### src/rtl/bus_cycle_ctrl_pkg.sv
// Shared types and helpers for the 8085 bus-cycle controller.
// Defines the cycle-type and bus-state enums, the S1/S0 status codes and
// read/valid classification helpers used by the controller and its encoder.
package i8085_bus_pkg;

  // External machine-cycle kinds; encodings 6 and 7 are no-ops.
  typedef enum logic [2:0] {
    CYC_OPF = 3'd0,
    CYC_MRD = 3'd1,
    CYC_MWR = 3'd2,
    CYC_IOR = 3'd3,
    CYC_IOW = 3'd4,
    CYC_INA = 3'd5
  } cyc_type_e;

  // Machine-cycle T-states.
  typedef enum logic [2:0] {
    BS_IDLE = 3'd0,
    BS_T1   = 3'd1,
    BS_T2   = 3'd2,
    BS_TW   = 3'd3,
    BS_T3   = 3'd4
  } bus_state_e;

  // S1/S0 status codes.
  localparam logic [1:0] ST_OPF  = 2'b11;
  localparam logic [1:0] ST_RD   = 2'b10;
  localparam logic [1:0] ST_WR   = 2'b01;
  localparam logic [1:0] ST_NONE = 2'b00;

  // Width of the TW counter; covers the full 1..255 wait limit.
  localparam int WAIT_CNT_W = 8;

  // True for cycles that sample the AD bus (opcode fetch, reads, int-ack).
  function automatic logic is_read(cyc_type_e t);
    return (t == CYC_OPF) || (t == CYC_MRD) || (t == CYC_IOR) || (t == CYC_INA);
  endfunction

  // True for encodings that start a real bus cycle.
  function automatic logic is_valid_cyc(logic [2:0] t);
    return t <= 3'd5;
  endfunction

endpackage

### src/rtl/bus_cycle_ctrl_if.sv
// Request and external-bus signal bundle for bus_cycle_ctrl.
// slave: the controller's view; master: the requester/bus-model view.
interface bus_cycle_ctrl_if;

  logic        start;
  logic [2:0]  cyc_type;
  logic [15:0] addr;
  logic [7:0]  wdata;
  logic        ready;
  logic [7:0]  ad_in;
  logic [7:0]  ad_out;
  logic        ad_oe;
  logic [7:0]  a_hi;
  logic        ale;
  logic        rd_n;
  logic        wr_n;
  logic        inta_n;
  logic        iom_n;
  logic        s1;
  logic        s0;
  logic        req_rdy;
  logic        done;
  logic        bus_err;
  logic [7:0]  rdata;
  logic        rdata_vld;
  logic [7:0]  instr;

  modport slave (
    input  start, cyc_type, addr, wdata, ready, ad_in,
    output ad_out, ad_oe, a_hi, ale, rd_n, wr_n, inta_n, iom_n, s1, s0,
           req_rdy, done, bus_err, rdata, rdata_vld, instr
  );

  modport master (
    output start, cyc_type, addr, wdata, ready, ad_in,
    input  ad_out, ad_oe, a_hi, ale, rd_n, wr_n, inta_n, iom_n, s1, s0,
           req_rdy, done, bus_err, rdata, rdata_vld, instr
  );

endinterface

### src/rtl/bus_cycle_ctrl_status_enc.sv
// bus_status_enc: maps a cycle type to its 8085 status pins and the
// read / interrupt-acknowledge flags that steer the T2 strobes.
module bus_status_enc
  import i8085_bus_pkg::*;
(
  input  logic [2:0] cyc_type_i,
  output logic       iom_n_o,
  output logic       s1_o,
  output logic       s0_o,
  output logic       is_read_o,
  output logic       is_inta_o
);

  cyc_type_e ty;
  assign ty = cyc_type_e'(cyc_type_i);

  // Status table lookup; no-op encodings decode to an all-zero status.
  always_comb begin
    iom_n_o    = 1'b0;
    {s1_o, s0_o} = ST_NONE;
    is_read_o  = 1'b0;
    is_inta_o  = 1'b0;
    if (is_valid_cyc(cyc_type_i)) begin
      is_read_o = is_read(ty);
      case (ty)
        CYC_OPF: {s1_o, s0_o} = ST_OPF;
        CYC_MRD: {s1_o, s0_o} = ST_RD;
        CYC_MWR: {s1_o, s0_o} = ST_WR;
        CYC_IOR: begin
          {s1_o, s0_o} = ST_RD;
          iom_n_o      = 1'b1;
        end
        CYC_IOW: begin
          {s1_o, s0_o} = ST_WR;
          iom_n_o      = 1'b1;
        end
        CYC_INA: begin
          {s1_o, s0_o} = ST_OPF;
          iom_n_o      = 1'b1;
          is_inta_o    = 1'b1;
        end
        default: {s1_o, s0_o} = ST_NONE;
      endcase
    end
  end

endmodule

### src/rtl/bus_cycle_ctrl.sv
// bus_cycle_ctrl: runs one 8085 external machine cycle (T1/T2/[TW]/T3) per
// accepted request, drives the multiplexed AD bus and strobes, returns read
// data and latches fetched opcodes into instr for the decoder.
// All outputs are registered as a function of the next T-state.
// Optional feature macro BUS_WAIT_STATE_EN: when defined, READY is honoured,
// TW states and the MAX_WAIT timeout (bus_err) exist; when undefined, T2
// always proceeds to T3 and bus_err is constant 0.
module bus_cycle_ctrl
  import i8085_bus_pkg::*;
#(
  parameter int MAX_WAIT = 15
) (
  input logic             phi1,
  input logic             reset,
  bus_cycle_ctrl_if.slave bus
);

  localparam logic [WAIT_CNT_W-1:0] WAIT_LIMIT = WAIT_CNT_W'(MAX_WAIT);

  bus_state_e state_q, state_d;
  logic       accept;

  logic [7:0] ad_out_q;
  logic       ad_oe_q;
  logic [7:0] a_hi_q;
  logic       ale_q;
  logic       rd_n_q;
  logic       wr_n_q;
  logic       inta_n_q;
  logic       iom_n_q;
  logic       s1_q;
  logic       s0_q;
  logic       req_rdy_q;
  logic       done_q;
  logic [7:0] rdata_q;
  logic       rdata_vld_q;
  logic [7:0] instr_q;

  // Attributes of the cycle in flight, captured on accept.
  logic       is_read_q;
  logic       is_inta_q;
  logic       is_opf_q;
  logic [7:0] wdata_q;

  logic enc_iom_n, enc_s1, enc_s0, enc_is_read, enc_is_inta;
  logic t3_err;

  bus_status_enc u_status_enc (
    .cyc_type_i (bus.cyc_type),
    .iom_n_o    (enc_iom_n),
    .s1_o       (enc_s1),
    .s0_o       (enc_s0),
    .is_read_o  (enc_is_read),
    .is_inta_o  (enc_is_inta)
  );

`ifdef BUS_WAIT_STATE_EN
  logic [WAIT_CNT_W-1:0] wait_cnt_q, wait_cnt_d;
  logic                  timeout;
  logic                  bus_err_q;

  assign t3_err      = bus_err_q;
  assign bus.bus_err = bus_err_q;

  // Wait-state counter: 1 in the first TW, +1 per further TW.
  always_ff @(posedge phi1 or posedge reset) begin
    if (reset) begin
      wait_cnt_q <= '0;
      bus_err_q  <= 1'b0;
    end else begin
      wait_cnt_q <= wait_cnt_d;
      bus_err_q  <= (state_d == BS_T3) && timeout;
    end
  end
`else
  logic unused_cfg;

  assign t3_err      = 1'b0;
  assign bus.bus_err = 1'b0;
  assign unused_cfg  = &{1'b0, bus.ready, WAIT_LIMIT};
`endif

  // Next-state logic; requests are only looked at in IDLE and T3.
  always_comb begin
    accept  = bus.start && is_valid_cyc(bus.cyc_type);
    state_d = state_q;
`ifdef BUS_WAIT_STATE_EN
    wait_cnt_d = wait_cnt_q;
    timeout    = 1'b0;
`endif
    case (state_q)
      BS_IDLE: if (accept) state_d = BS_T1;
      BS_T1:   state_d = BS_T2;
      BS_T2: begin
`ifdef BUS_WAIT_STATE_EN
        if (bus.ready) begin
          state_d = BS_T3;
        end else begin
          state_d    = BS_TW;
          wait_cnt_d = WAIT_CNT_W'(1);
        end
`else
        state_d = BS_T3;
`endif
      end
      BS_TW: begin
`ifdef BUS_WAIT_STATE_EN
        if (bus.ready) begin
          state_d = BS_T3;
        end else if (wait_cnt_q == WAIT_LIMIT) begin
          state_d = BS_T3;
          timeout = 1'b1;
        end else begin
          wait_cnt_d = wait_cnt_q + WAIT_CNT_W'(1);
        end
`else
        state_d = BS_T3;
`endif
      end
      BS_T3:   state_d = accept ? BS_T1 : BS_IDLE;
      default: state_d = BS_IDLE;
    endcase
  end

  // FSM state and registered bus outputs keyed on the next T-state.
  always_ff @(posedge phi1 or posedge reset) begin
    if (reset) begin
      state_q     <= BS_IDLE;
      ad_out_q    <= 8'h00;
      ad_oe_q     <= 1'b0;
      a_hi_q      <= 8'h00;
      ale_q       <= 1'b0;
      rd_n_q      <= 1'b1;
      wr_n_q      <= 1'b1;
      inta_n_q    <= 1'b1;
      iom_n_q     <= 1'b0;
      {s1_q, s0_q} <= ST_NONE;
      req_rdy_q   <= 1'b1;
      done_q      <= 1'b0;
      rdata_q     <= 8'h00;
      rdata_vld_q <= 1'b0;
      instr_q     <= 8'h00;
      is_read_q   <= 1'b0;
      is_inta_q   <= 1'b0;
      is_opf_q    <= 1'b0;
      wdata_q     <= 8'h00;
    end else begin
      state_q     <= state_d;
      done_q      <= 1'b0;
      rdata_vld_q <= 1'b0;

      // Read data is taken on the edge that ends T3, unless the cycle timed out.
      if ((state_q == BS_T3) && is_read_q && !t3_err) begin
        rdata_q     <= bus.ad_in;
        rdata_vld_q <= 1'b1;
        if (is_opf_q) instr_q <= bus.ad_in;
      end

      case (state_d)
        BS_IDLE: begin
          ale_q        <= 1'b0;
          ad_oe_q      <= 1'b0;
          rd_n_q       <= 1'b1;
          wr_n_q       <= 1'b1;
          inta_n_q     <= 1'b1;
          {s1_q, s0_q} <= ST_NONE;
          req_rdy_q    <= 1'b1;
        end
        BS_T1: begin
          ale_q     <= 1'b1;
          ad_oe_q   <= 1'b1;
          ad_out_q  <= bus.addr[7:0];
          a_hi_q    <= bus.addr[15:8];
          rd_n_q    <= 1'b1;
          wr_n_q    <= 1'b1;
          inta_n_q  <= 1'b1;
          iom_n_q   <= enc_iom_n;
          s1_q      <= enc_s1;
          s0_q      <= enc_s0;
          req_rdy_q <= 1'b0;
          is_read_q <= enc_is_read;
          is_inta_q <= enc_is_inta;
          is_opf_q  <= (bus.cyc_type == CYC_OPF);
          wdata_q   <= bus.wdata;
        end
        BS_T2: begin
          ale_q     <= 1'b0;
          req_rdy_q <= 1'b0;
          if (is_read_q) begin
            ad_oe_q <= 1'b0;
            if (is_inta_q) inta_n_q <= 1'b0;
            else           rd_n_q   <= 1'b0;
          end else begin
            ad_out_q <= wdata_q;
            wr_n_q   <= 1'b0;
          end
        end
        BS_TW: begin
          req_rdy_q <= 1'b0;
        end
        BS_T3: begin
          done_q    <= 1'b1;
          req_rdy_q <= 1'b1;
        end
        default: begin
          req_rdy_q <= 1'b1;
        end
      endcase
    end
  end

  assign bus.ad_out    = ad_out_q;
  assign bus.ad_oe     = ad_oe_q;
  assign bus.a_hi      = a_hi_q;
  assign bus.ale       = ale_q;
  assign bus.rd_n      = rd_n_q;
  assign bus.wr_n      = wr_n_q;
  assign bus.inta_n    = inta_n_q;
  assign bus.iom_n     = iom_n_q;
  assign bus.s1        = s1_q;
  assign bus.s0        = s0_q;
  assign bus.req_rdy   = req_rdy_q;
  assign bus.done      = done_q;
  assign bus.rdata     = rdata_q;
  assign bus.rdata_vld = rdata_vld_q;
  assign bus.instr     = instr_q;

endmodule

### src/flat_wrapper.sv
// flat-port wrapper written by rule: the top's interface ports become plain ports
module bus_cycle_ctrl_flat import i8085_bus_pkg::*;
#(
  parameter int MAX_WAIT = 15
)
  (phi1, reset, bus_start, bus_cyc_type, bus_addr, bus_wdata, bus_ready, bus_ad_in, bus_ad_out, bus_ad_oe, bus_a_hi, bus_ale, bus_rd_n, bus_wr_n, bus_inta_n, bus_iom_n, bus_s1, bus_s0, bus_req_rdy, bus_done, bus_bus_err, bus_rdata, bus_rdata_vld, bus_instr);
  bus_cycle_ctrl_if bus_i ();
  input logic phi1;
  input logic reset;
  input wire logic [$bits(bus_i.start)-1:0] bus_start;
  input wire logic [$bits(bus_i.cyc_type)-1:0] bus_cyc_type;
  input wire logic [$bits(bus_i.addr)-1:0] bus_addr;
  input wire logic [$bits(bus_i.wdata)-1:0] bus_wdata;
  input wire logic [$bits(bus_i.ready)-1:0] bus_ready;
  input wire logic [$bits(bus_i.ad_in)-1:0] bus_ad_in;
  output wire logic [$bits(bus_i.ad_out)-1:0] bus_ad_out;
  output wire logic [$bits(bus_i.ad_oe)-1:0] bus_ad_oe;
  output wire logic [$bits(bus_i.a_hi)-1:0] bus_a_hi;
  output wire logic [$bits(bus_i.ale)-1:0] bus_ale;
  output wire logic [$bits(bus_i.rd_n)-1:0] bus_rd_n;
  output wire logic [$bits(bus_i.wr_n)-1:0] bus_wr_n;
  output wire logic [$bits(bus_i.inta_n)-1:0] bus_inta_n;
  output wire logic [$bits(bus_i.iom_n)-1:0] bus_iom_n;
  output wire logic [$bits(bus_i.s1)-1:0] bus_s1;
  output wire logic [$bits(bus_i.s0)-1:0] bus_s0;
  output wire logic [$bits(bus_i.req_rdy)-1:0] bus_req_rdy;
  output wire logic [$bits(bus_i.done)-1:0] bus_done;
  output wire logic [$bits(bus_i.bus_err)-1:0] bus_bus_err;
  output wire logic [$bits(bus_i.rdata)-1:0] bus_rdata;
  output wire logic [$bits(bus_i.rdata_vld)-1:0] bus_rdata_vld;
  output wire logic [$bits(bus_i.instr)-1:0] bus_instr;
  assign bus_i.start = bus_start;
  assign bus_i.cyc_type = bus_cyc_type;
  assign bus_i.addr = bus_addr;
  assign bus_i.wdata = bus_wdata;
  assign bus_i.ready = bus_ready;
  assign bus_i.ad_in = bus_ad_in;
  assign bus_ad_out = bus_i.ad_out;
  assign bus_ad_oe = bus_i.ad_oe;
  assign bus_a_hi = bus_i.a_hi;
  assign bus_ale = bus_i.ale;
  assign bus_rd_n = bus_i.rd_n;
  assign bus_wr_n = bus_i.wr_n;
  assign bus_inta_n = bus_i.inta_n;
  assign bus_iom_n = bus_i.iom_n;
  assign bus_s1 = bus_i.s1;
  assign bus_s0 = bus_i.s0;
  assign bus_req_rdy = bus_i.req_rdy;
  assign bus_done = bus_i.done;
  assign bus_bus_err = bus_i.bus_err;
  assign bus_rdata = bus_i.rdata;
  assign bus_rdata_vld = bus_i.rdata_vld;
  assign bus_instr = bus_i.instr;
  bus_cycle_ctrl #(.MAX_WAIT(MAX_WAIT)) u_core (.phi1(phi1), .reset(reset), .bus(bus_i));
endmodule
### config.mk
export PLATFORM = asap7
export DESIGN_NAME = bus_cycle_ctrl_flat
export DESIGN_NICKNAME = d
export VERILOG_FILES = /design/src/rtl/bus_cycle_ctrl_pkg.sv /design/src/rtl/bus_cycle_ctrl_if.sv /design/src/rtl/bus_cycle_ctrl_status_enc.sv /design/src/rtl/bus_cycle_ctrl.sv /design/src/flat_wrapper.sv
export SDC_FILE = /design/constraint.sdc
export NUM_CORES = 1
export LEC_CHECK = 0
export BUFFER_PORTS_ARGS = -buffer_cell BUFx4_ASAP7_75t_R
export CAP_MARGIN = 25
export CORE_ASPECT_RATIO = 1.5
export CORE_MARGIN = 2
export CORE_UTILIZATION = 50
export CORNER = TC
export CTS_CLUSTER_DIAMETER = 50
export DETAILED_ROUTE_END_ITERATION = 7
export PLACE_DENSITY_LB_ADDON = 0.15
export SYNTH_ARGS = -nofsm -noshare
export SYNTH_HDL_FRONTEND = slang
export SYNTH_SLANG_ARGS = --single-unit
### constraint.sdc
# times in ps, capacitances in fF
create_clock -name phi1 -period 370 [get_ports phi1]
set_clock_uncertainty 10 [all_clocks]
set_input_delay 74 -clock phi1 [delete_from_list [all_inputs] [get_ports phi1]]
set_output_delay 74 -clock phi1 [all_outputs]
set_load 5 [all_outputs]
=== Word level (Yosys, flattened, before mapping) ===
Index checks and enable logic that the tools add are counted.

* Reduce and logical (&&, ||, !) cells: 26
* Magnitude comparators: 1
* Multiplexer cells: 30
* Equal/unequal tests: 17

{| class="wikitable"
|+ Operators with widths
! kind !! count
|-
| $mux W1 || 19
|-
| $eq A3 B2 Y1 const B || 6
|-
| $pmux W8 S2 || 1
|-
| $eq A3 B3 Y1 const B || 4
|-
| $pmux W1 S2 || 6
|-
| $pmux W3 S4 || 1
|-
| $eq A3 B1 Y1 const B || 3
|-
| $logic_not A3 Y1 || 3
|-
| $mux W8 || 1
|-
| $reduce_and A2 Y1 || 4
|-
| $reduce_bool A2 Y1 || 4
|-
| $reduce_or A4 Y1 || 2
|-
| $reduce_and A3 Y1 || 2
|-
| $reduce_or A2 Y1 || 3
|-
| $reduce_or A3 Y1 || 2
|-
| $ne A2 B1 Y1 const B || 2
|-
| $ne A2 B2 Y1 const B || 2
|-
| $le A3 B3 Y1 const B || 1
|-
| $logic_or A1 B1 Y1 || 3
|-
| $mux W3 || 1
|-
| $pmux W1 S3 || 1
|-
| $reduce_bool A3 Y1 || 1
|-
| $logic_and A1 B1 Y1 || 2
|}

* Bits of input ports: 39
* Logic and storage cells: 94
* Register bits: 57

=== Longest topological paths before layout ===
Gate-level depths: netlist of the first run.

* Depth in word-level cells: 8
* Mapped depth: 6
* Gate-level depth less buffers: 5

=== Cells and area by module ===
Synthesis of the first run repeated with hierarchy kept, for this count alone.

* Cell total of the unflattened synthesis: 245
* Area, all modules: 37.208 sq um

{| class="wikitable"
|+ By module, submodules not included
! module !! cells each !! area each (sq um) !! instances
|-
| bus_cycle_ctrl || 236 || 36.406 || 1
|-
| bus_status_enc || 9 || 0.802 || 1
|}

=== Worst setup path after synthesis of the first run ===
Ideal clock, no wire load.

* Kind: register to register
* From: reg u_core.state_q[1]
* To: reg u_core.a_hi_q[3], in the netlist u_core.bus.a_hi[3]
* Stages on the path, launching flop included: 6
* Period minus slack after synthesis: 247.7 ps
* Slack: 122.3 ps
* Library setup time: 18.8 ps
* Required time: 341.2 ps
* Arrival: 218.9 ps
* Buffers on the path: 2
* Path through: DFFASRHQNx1 AND3x1 BUFx6f NAND2x2 BUFx3 OA21x2

* Longest elaborated chain between the ends: 4
* Elaborated cells on any way between the ends: 9
* Those cells by class: eq/ne: 5; mux: 2; reduce/logical: 2

{| class="wikitable"
|+ RTL lines
! item !! line !! RTL
|-
| start: declaration || bus_cycle_ctrl.sv:20 || <nowiki>bus_state_e state_q, state_d;</nowiki>
|-
| start signal: assignment || bus_cycle_ctrl.sv:148 || <nowiki>state_q <= state_d;</nowiki>
|-
| $eq A3 B2 Y1 || bus_cycle_ctrl.sv:91 || <nowiki>case (state_q)</nowiki>
|-
| $reduce_or A2 Y1 (no source line) || -- ||
|-
| $pmux W3 S4 * || bus_cycle_ctrl.sv:91 ||
|-
| $eq A3 B1 Y1 * || bus_cycle_ctrl.sv:159 || <nowiki>case (state_d)</nowiki>
|-
| end signal: assignment || bus_cycle_ctrl.sv:173 || <nowiki>a_hi_q <= bus.addr[15:8];</nowiki>
|-
| end: declaration || bus_cycle_ctrl.sv:25 || <nowiki>logic [7:0] a_hi_q;</nowiki>
|}

Mark *: on every way between the ends. The rest lies on a longest branch, timed or not.
A chain may end at the register's enable or synchronous reset.

=== Final worst setup path of the first run ===
* From: reg u_core.state_q[1]
* To: reg u_core.instr_q[4], in the netlist u_core.bus.instr[4]

* Longest elaborated chain between the ends: 3

{| class="wikitable"
|+ RTL lines
! item !! line !! RTL
|-
| $eq A3 B3 Y1 || bus_cycle_ctrl.sv:153 || <nowiki>if ((state_q == BS_T3) && is_read_q && !t3_err) begin</nowiki>
|-
| $logic_and A1 B1 Y1 || bus_cycle_ctrl.sv:153 ||
|-
| $reduce_and A2 Y1 (no source line) || -- ||
|-
| end signal: assignment || bus_cycle_ctrl.sv:156 || <nowiki>if (is_opf_q) instr_q <= bus.ad_in;</nowiki>
|-
| end: declaration || bus_cycle_ctrl.sv:37 || <nowiki>logic [7:0] instr_q;</nowiki>
|}

Every way passes these cells.

==> results.md, run 1 <==
- N_diodes: 0
- Die width: 11.0 um
- Yosys cell types: 25
- Via count of the first global-routing pass: around 2500
- Post-cts repair resize count: 0
- Row count: 38
- Crit Path Max Fanout: 16
- CP max stage cell: OR4x1
- Compound-Gate Fraction of Synth Area: 20.3%
- RSZ-0062 raised after global routing: no
- Worst r2r src: u_core.state_q[1]$_DFF_PP0_
- Gr ovfl total: 0
- Initial core utilization: about half
- Mean Syn Cell Area: 0.150 um2
- FILL cells: about 400
- Final worst-path cycle share: between 70% and 80%
- Final GP Congestion: 0.539
- Finish-stage setup viols: 0
- Most frequent CP cell: NAND2x1
- Fin. Hold Viols: 0
- Cells after Synth: 243
- Max Slew Vio Count: 0
- Clk buf depth: 2
- Family with the most delay on the worst path: simple AND/OR/NAND/NOR gates
- Levels on crit path: 4
- Die ar.: 159 um2
- Chip height: 14.5 um
- First-pass GRT wire length: 1260 um
- Final WS setup: around 75 ps
- Worst reg2reg endpoint: u_core.bus.instr[4]$_DFFE_PP0P_
- Share of the synthesized area in the top cell type: 58.2%
- Max_cap viols: 0
- Pin count of the biggest net entering global routing: 30
- Largest cells by area after synthesis: DFFASRHQNx1, OA21x2, INVx1, NAND2x1, AO21x1
- Crit path cell chain: NAND2x1 -> OR4x1 -> NAND2x1 -> OA21x2
- Latest clock arrival within the worst-skew pair: 60 ps
- Setup crit end kind: flip-flop
- Multi-input gate area: 11.4 um2
- Routed WL: 765 um
- Relative slew margins: 56.5%
- I/O pin count: 83
- Fraction of layout cells with a size suffix above 1: a little under two fifths
- Placed wire-length estimate: just over 600 um
- Leakage: 33.8 nW
- Worst setup SP type: flip-flop
- Largest family of logic cells by synthesized area: compound AO/OA/AOI/OAI gates
- Post-CTS Repair Setup Buffers: 0
- Iter 0 DRT Violations: 85
- WP data arrival: 327 ps
- DRC: 0
- Worst Path Required: 403 ps
- Post-synthesis xor/xnor area fraction: 0%
- CP max stage delay: 92 ps
- Area share of fa/ha/maj cells after synthesis: 0%
- #FFs+latches synth: 56
- Post-Route Setup TNS: 0 ps
- Fraction of the mapped netlist area in simple logic gates: a little over a tenth
- Synth top cells by count: INVx1, DFFASRHQNx1, OA21x2
- Worst-Margin Slew: 139 ps
- Reg2Reg Depth: 4
- Hold Startpoint: bus_wdata[5]
- Reg2Reg Setup Slack: 75 ps
- Via density: 5.58
- DR WL/cell: 1.68 um
- Sequential cell area fraction in the yosys report: 58.2%
- Syn-to-layout area delta: 35.3%
- Reg clk slew, reported paths: 50 ps
- Inserted Clock Buffers: 5
- Pre-Repair DR Iteration Count: 4
- Via count: 2540
- Root buffer cell: BUFx2
- VDD IR-drop max: 3320 uV
- Hold crit path type: input pin to flip-flop
- WP buf/inv: 0
- Number of nets in the layout: 417
- Critical path startpoint: u_core.state_q[1]$_DFF_PP0_
- Seq. cell area: 21.2 um2
- Top-count cell post-synth: INVx1
- Post-synthesis cell area: 36.5 um2
- Clock Sinks: 56
- Outcome: finished clean
- PortBufs: 80
- Dominant cell type by area after synthesis: DFFASRHQNx1
- CTS tree: built
- DP Worst Slack: 67.2 ps
- Number of synthesis warnings: 1
- Cts hold-fix bufs: 0
- Kind of critical path: flip-flop to flip-flop
- GRT Util Overall: 6.05%
- Fmax: 3390 MHz
- Ys flop type: DFFASRHQNx1
- H-tree depth: 2
- Hold depth: 2
- Crit path time final: slightly below 300 ps
- Power Dens Cells: about 14000 mW/mm2
- Async S/R FF share, synth: 100%
- Core area: 70.9 um2
- Hold EP: u_core.wdata_q[5]$_DFFE_PP0P_
- Routed Antenna Nets: 0
## report_power, final
group	switching [mW]	internal [mW]
registers	0.0323	0.243
logic	0.170	0.151
clock network	0.0556	0.0277
## cell usage in the layout, fill, tap and decap left out
master       instances
BUFx2                5
OR4x1                2
AND3x1               4
AND2x2               1
BUFx10               1
NOR2x1               1
DFFASRHQNx1         56
INVx4                1
INVx2                2
INVx1               58
TIEHIx1             56
AO32x1               9
AOI21x1              9
NOR2x2               1
INVx8                1
TIELOx1              1
BUFx3                2
NAND2x2              2
BUFx4               80
INVx3                1
NAND2x1             18
BUFx6f               1
AO21x1              14
OAI21x1              4
OA21x2              34
OR2x2               10
OR3x1                2
AND4x1               2
OA22x2               1
## worst max path at each step
stage	end	slack [ps]
2_1_floorplan	u_core.bus.inta_n$_DFFE_PP1P_	66
3_3_place_gp	u_core.wdata_q[0]$_DFFE_PP0P_	70
3_5_place_dp	u_core.wdata_q[2]$_DFFE_PP0P_	67
4_1_cts	bus_done	73
5_1_grt	bus_done	63
6_report	u_core.bus.instr[4]$_DFFE_PP0P_	75
## stage by stage
step                cells  util (%)  cell area, um2  total power [mW]  hold WS (ps)
floorplan             298         -            38.9             0.496          43.9
global placement      447      68.6            48.6             0.603          46.8
detailed placement    447      68.6            48.6             0.606          47.1
CTS                   455      69.6            49.4             0.685          22.2
global route          455      69.6            49.4             0.706          17.2
finish                455      69.6            49.4             0.680          24.0
## cells by family after synthesis
family,Yosys count
flops,56
other cells,2
compound gates,71
simple gates,43
buf+inv,71
## state kept, by name, indices dropped and copies added (netlist names), 2 cells and up
signal,count
u_core.wdata_q,8
u_core.state_q,2
u_core.bus.ad_out,8
u_core.bus.instr,8
u_core.bus.a_hi,8
u_core.bus.rdata,8
## per-layer routing
metal	wire, um	GRT usage, %	part of all wire, %	up-vias
M7	0	0	0	-
M6	0	0	0	0
M5	51	2.79	6.7	0
M4	79	3.32	10	49
M3	382	12.5	50	158
M2	252	11.1	33	1361
M1	-	-	-	972
## cell type report
cell class                 count  share of cell area, %
timing repair buffer          83                   17.2
sequential                    56                   43.0
tie                           57                   5.05
tap                           76                   4.49
clock inverter                 2                  0.325
clock buffer                   6                   1.15
multi-input combinational    114                   23.1
inverter                      61                   5.67
Note: power is estimated with default switching activity, not from simulation.
==> run 2: changes to the inputs <==
Clock period 370 ps to 280 ps, I/O delays scaled along.
==> results.md, run 2 (same netlist as run 1, synthesis figures left out) <==
- Outcome: finished clean
- Power Dens Cells: 18000 mW/mm2
- I/O pin count: 83
- CP max stage delay: 80 ps
- Hold depth: 2
- M3 wire len: 388 um
- Initial core utilization: between 50% and 60%
- Pre-Repair DR Iteration Count: 3
- Critical path startpoint: u_core.bus.done$_DFF_PP0_
- Row count: 38
- Setup crit end kind: output port
- Worst-Margin Slew: 149 ps
- CP max stage cell: DFFASRHQNx1
- Max Slew Vio Count: 0
- Inserted Clock Buffers: 5
- WP data arrival: 198 ps
- Crit path time final: 264 ps
- Post-cts repair resize count: 0
- PortBufs: 80
- Max_cap viols: 0
- Hold WS: 6.81 ps
- FILL cells: roughly 400
- Relative slew margins: 53.3%
- N_diodes: 0
- Worst r2r src: u_core.bus.done$_DFF_PP0_
- Hold Startpoint: bus_addr[12]
- Leakage: 34.9 nW
- Crit path cell chain: INVx1 -> BUFx4
- RSZ-0062 raised after global routing: no
- Syn-to-layout area delta: 36.8%
- Worst setup SP type: flip-flop
- Root buffer cell: BUFx2
- Routed Antenna Nets: 0
- First-pass GRT wire length: 1260 um
- Die ar.: 159 um2
- Finish-stage setup viols: 0
- Fin. Hold Viols: 0
- DRC: 0
- Kind of critical path: flip-flop to output port
- Hold crit path type: input pin to flip-flop
- Fraction of layout cells with a size suffix above 1: between 30 and 40%
- Placed wire-length estimate: ~630 um
- Gr ovfl total: 0
- Clock Sinks: 56
- Routed WL: ~780 um
- Via density: approximately 5.7
- Iter 0 DRT Violations: 58
- H-tree depth: 2
- Final worst-path cycle share: 94.2%
- Worst Path Required: around 210 ps
- Via count of the first global-routing pass: ~2500
- Pin count of the biggest net entering global routing: 32
- DR WL/cell: 1.69 um
- Reg clk slew, reported paths: 47 ps
- Core area: 70.9 um2
- Die width: between 10 and 15 um
- Wl on M2: 244 um
- Via count: 2599
- GRT Util Overall: under 10%
- Post-Route Setup TNS: 0 ps
- M4 routed WL: 84 um
- Number of nets in the layout: 423
- Final GP Congestion: ~0.53
- Latest clock arrival within the worst-skew pair: 58 ps
- VDD IR-drop max: 4600 uV
- Most frequent cells in the layout: BUFx4, INVx1, DFFASRHQNx1, TIEHIx1, OA21x2
- Fmax: about 3800 MHz
- Clk buf depth: 2
- Reg2Reg Depth: 4
- CTS tree: built
- Commonest non-fill, non-tap cell in the layout: BUFx4
- Crit Path Max Fanout: 4
- Chip height: 14.5 um
-- run 2: cell types whose count changed in the layout (fill, tap and decap cells not counted), sizes merged --
cell	previous run	this run
BUF	89	96
INV	63	61
-- run 2: final cells by class --
class | count | area [um2] | share of cell area, %
Multi-Input combinational cell | 114 | 11.4 | 22.8
Tap cell | 76 | 2.22 | 4.44
Inverter | 61 | 2.80 | 5.61
Timing Repair Buffer | 89 | 9.13 | 18.3
Clock buffer | 7 | 0.642 | 1.29
Sequential cell | 56 | 21.2 | 42.5
Tie cell | 57 | 2.49 | 5.00
-- run 2: per-layer routing --
layer	track usage (%)	vias to the layer above	share of wire, %
M6	0	0	0
M4	2.95	50	11
M1	-	983	-
M7	0	-	0
M2	11.2	1383	31
M3	12.4	183	50
M5	3.25	0	7.5
-- run 2: path summary, 6_finish.rpt --
path                                                          to  slack, ps
max in group asynchronous       u_core.bus.ad_out[6]$_DFFE_PP0P_        156
worst min register to register       u_core.is_opf_q$_DFFE_PP0P_         44
min in group asynchronous        u_core.bus.rdata[1]$_DFFE_PP0P_         17
worst max register to register   u_core.bus.rdata[1]$_DFFE_PP0P_         28
worst max-delay path                                    bus_done         16
worst min-delay path              u_core.bus.a_hi[4]$_DFFE_PP0P_          7
-- run 2: power by group --
group / internal (mW) / switching [mW]
sequential: 0.321 / 0.0420
clock: 0.0368 / 0.0683
combinational: 0.203 / 0.226
total: 0.561 / 0.336
-- run 2: timing repair --
item / 4_1_cts / 5_1_grt
hold buffers: 0 / 0
setup buffers: 0 / 1
endpoints found under the setup margin: 0 / 1
-- run 2: per-stage QoR --
| step | utilization, % | cell area (um2) | total power [mW] | setup WS (ps) | std cells |
|---|---|---|---|---|---|
| floorplan | - | 38.9 | 0.655 | 32.3 | 298 |
| global placement | 69.3 | 49.2 | 0.800 | 36.0 | 452 |
| detailed placement | 69.3 | 49.2 | 0.805 | 33.9 | 452 |
| CTS | 70.3 | 49.8 | 0.904 | 3.82 | 459 |
| global route | 70.4 | 49.9 | 0.930 | 5.58 | 460 |
| finish | 70.4 | 49.9 | 0.897 | 16.2 | 460 |
-- run 2: critical path: cells and delay by family, from the launching register on --
family / cells / cell delay [ps]
DFF: 1 / 80
buffers and inverters: 2 / 58
==> run 3: changes to the inputs <==
Settings changed: CTS_BUF_LIST from default to BUFx8_ASAP7_75t_R BUFx16f_ASAP7_75t_R, CTS_CLUSTER_DIAMETER 50 to default, TNS_END_PERCENT from default to 20.
==> results.md, run 3 (same netlist as run 1, synthesis figures left out) <==
- Inserted Clock Buffers: 5
- Worst r2r src: u_core.state_q[0]$_DFF_PP0_
- Final GP Congestion: 0.532
- CP max stage cell: DFFASRHQNx1
- CTS tree: built
- Kind of critical path: flip-flop to output port
- Power Dens Cells: roughly 18000 mW/mm2
- RSZ-0062 raised after global routing: no
- Commonest non-fill, non-tap cell in the layout: BUFx4
- Part of the power in registers: 39.5%
- Pin count of the biggest net entering global routing: 32
- M4 routed WL: 85 um
- Cts hold-fix bufs: 0
- Clock Sinks: 56
- Die width: around 11 um
- Gr ovfl total: 0
- Max Slew Vio Count: 0
- Most frequent cells in the layout: BUFx4, INVx1, DFFASRHQNx1, TIEHIx1, OA21x2
- WP data arrival: between 150 and 200 ps
- Critical path startpoint: u_core.bus.done$_DFF_PP0_
- PortBufs: 80
- N_diodes: 0
- H-tree depth: 2
- Reg clk slew, reported paths: 20 ps
- Reg2Reg Setup Slack: approximately 35 ps
- Worst reg2reg endpoint: u_core.wdata_q[4]$_DFFE_PP0P_
- Clock power frac: 14.4%
- Cell area after layout: 50.2 um2
- Iter 0 DRT Violations: 71
- Latest clock arrival within the worst-skew pair: 49 ps
- Gate power share: between 40% and 50%
- Worst-Margin Slew: 152 ps
- Final worst-path cycle share: 92.0%
- Worst Path Required: 214 ps
- DP Area: 49.2 um2
- CP max stage delay: between 70 and 80 ps
- Finish-stage setup viols: 0
- Crit path cell chain: INVx1 -> BUFx4
- Crit path to: bus_done
- Clk buf depth: 2
- Wl on M2: between 200 and 250 um
- Crit Path Max Fanout: 7
- Family with the most delay on the worst path: flip-flops
- Core Util, Final: 70.7%
- WP buf/inv: 2
- GRT Util Overall: 6.03%
- DP Worst Slack: ~34 ps
- Post-Route Setup TNS: 0 ps
- Internal power: approximately 590 uW
- Reg2Reg Depth: 5
- Outcome: finished clean
- Row count: 38
- Routed Antenna Nets: 0
- M3 wire len: about 390 um
- Via count: 2599
- Root buffer cell: BUFx8
- Leakage: 35.3 nW
- Levels on crit path: 2
- Die ar.: 159 um2
- Setup crit end kind: output port
- First-pass GRT wire length: 1250 um
- Post-CTS Repair Setup Buffers: 0
- Chip height: ~14 um
- Via count of the first global-routing pass: 2493
- Syn-to-layout area delta: 37.5%
- Routed WL: 771 um
- Core area: 70.9 um2
- Switching power of the nets: 338 uW
- Switching Share: a little over a third
- I/O pin count: 83
- Worst setup SP type: flip-flop
- Total power: 927 uW
- Crit path time final: 258 ps
- Placed wire-length estimate: 633 um
- Initial core utilization: between 50 and 60%
- Via density: 5.66
- VDD IR-drop max: 5960 uV
- Number of nets in the layout: 422
- Fraction of layout cells with a size suffix above 1: 38.1%
- Max_cap viols: 0
- Post-cts repair resize count: 0
- Relative slew margins: 52.6%
- DR WL/cell: 1.68 um
- Fmax: roughly 3900 MHz
- Hold crit path type: input pin to flip-flop
- Final WS setup: around 22 ps
- Pre-Repair DR Iteration Count: 4
- Fin. Hold Viols: 0
- DRC: 0
==> run 3: per-stage QoR <==
step,hold slack (ps),cells
2_1_floorplan,43.9,298
3_3_place_gp,46.0,452
3_5_place_dp,47.4,452
4_1_cts,24.9,459
5_1_grt,22.9,459
6_report,24.8,459
==> run 3: how the worst min path moves through the flow <==
| stage | from | end | slack [ps] | cells after the start |
|---|---|---|---|---|
| 2_1_floorplan | u_core.is_opf_q$_DFFE_PP0P_ | u_core.is_opf_q$_DFFE_PP0P_ | 44 | 1 |
| 3_3_place_gp | u_core.is_opf_q$_DFFE_PP0P_ | u_core.is_opf_q$_DFFE_PP0P_ | 46 | 1 |
| 3_5_place_dp | u_core.is_opf_q$_DFFE_PP0P_ | u_core.is_opf_q$_DFFE_PP0P_ | 47 | 1 |
| 4_1_cts | bus_wdata[5] | u_core.wdata_q[5]$_DFFE_PP0P_ | 25 | 2 |
| 5_1_grt | bus_addr[15] | u_core.bus.a_hi[7]$_DFFE_PP0P_ | 23 | 2 |
| 6_report | bus_addr[15] | u_core.bus.a_hi[7]$_DFFE_PP0P_ | 25 | 2 |
==> run 3: power groups by stage <==
stage	Combinational, mW	Clock, mW	Sequential, mW
after global placement	0.430	0	0.371
after CTS	0.434	0.135	0.367
after floorplan	0.288	0	0.367
after detailed placement	0.433	0	0.372
final	0.428	0.133	0.366
after global routing	0.448	0.142	0.370
==> run 3: worst reg2reg max path: stages (launching register included) <==
cell and delay [ps]:
DFFASRHQNx1 71, AND3x1 41, NAND2x2 28, BUFx6f 38
NAND2x1 19, OA21x2 23
==> run 3: layer usage <==
metal	up-vias	global-route usage, %	share of wire, %
M3	190	12.4	50
M5	0	3.18	7.4
M1	981	-	-
M2	1381	11.2	31
M6	0	0	0
M4	47	2.80	11
M7	-	0	0
==> run 3: layout make-up <==
| class | instances | area (um2) |
|---|---|---|
| tap | 76 | 2.22 |
| multi-input combinational | 114 | 11.4 |
| fill | 404 | 20.8 |
| clock inverter | 2 | 0.102 |
| clock buffer | 5 | 0.875 |
| tie | 57 | 2.49 |
| inverter | 61 | 2.80 |
| timing repair buffer | 88 | 9.04 |
| sequential | 56 | 21.2 |
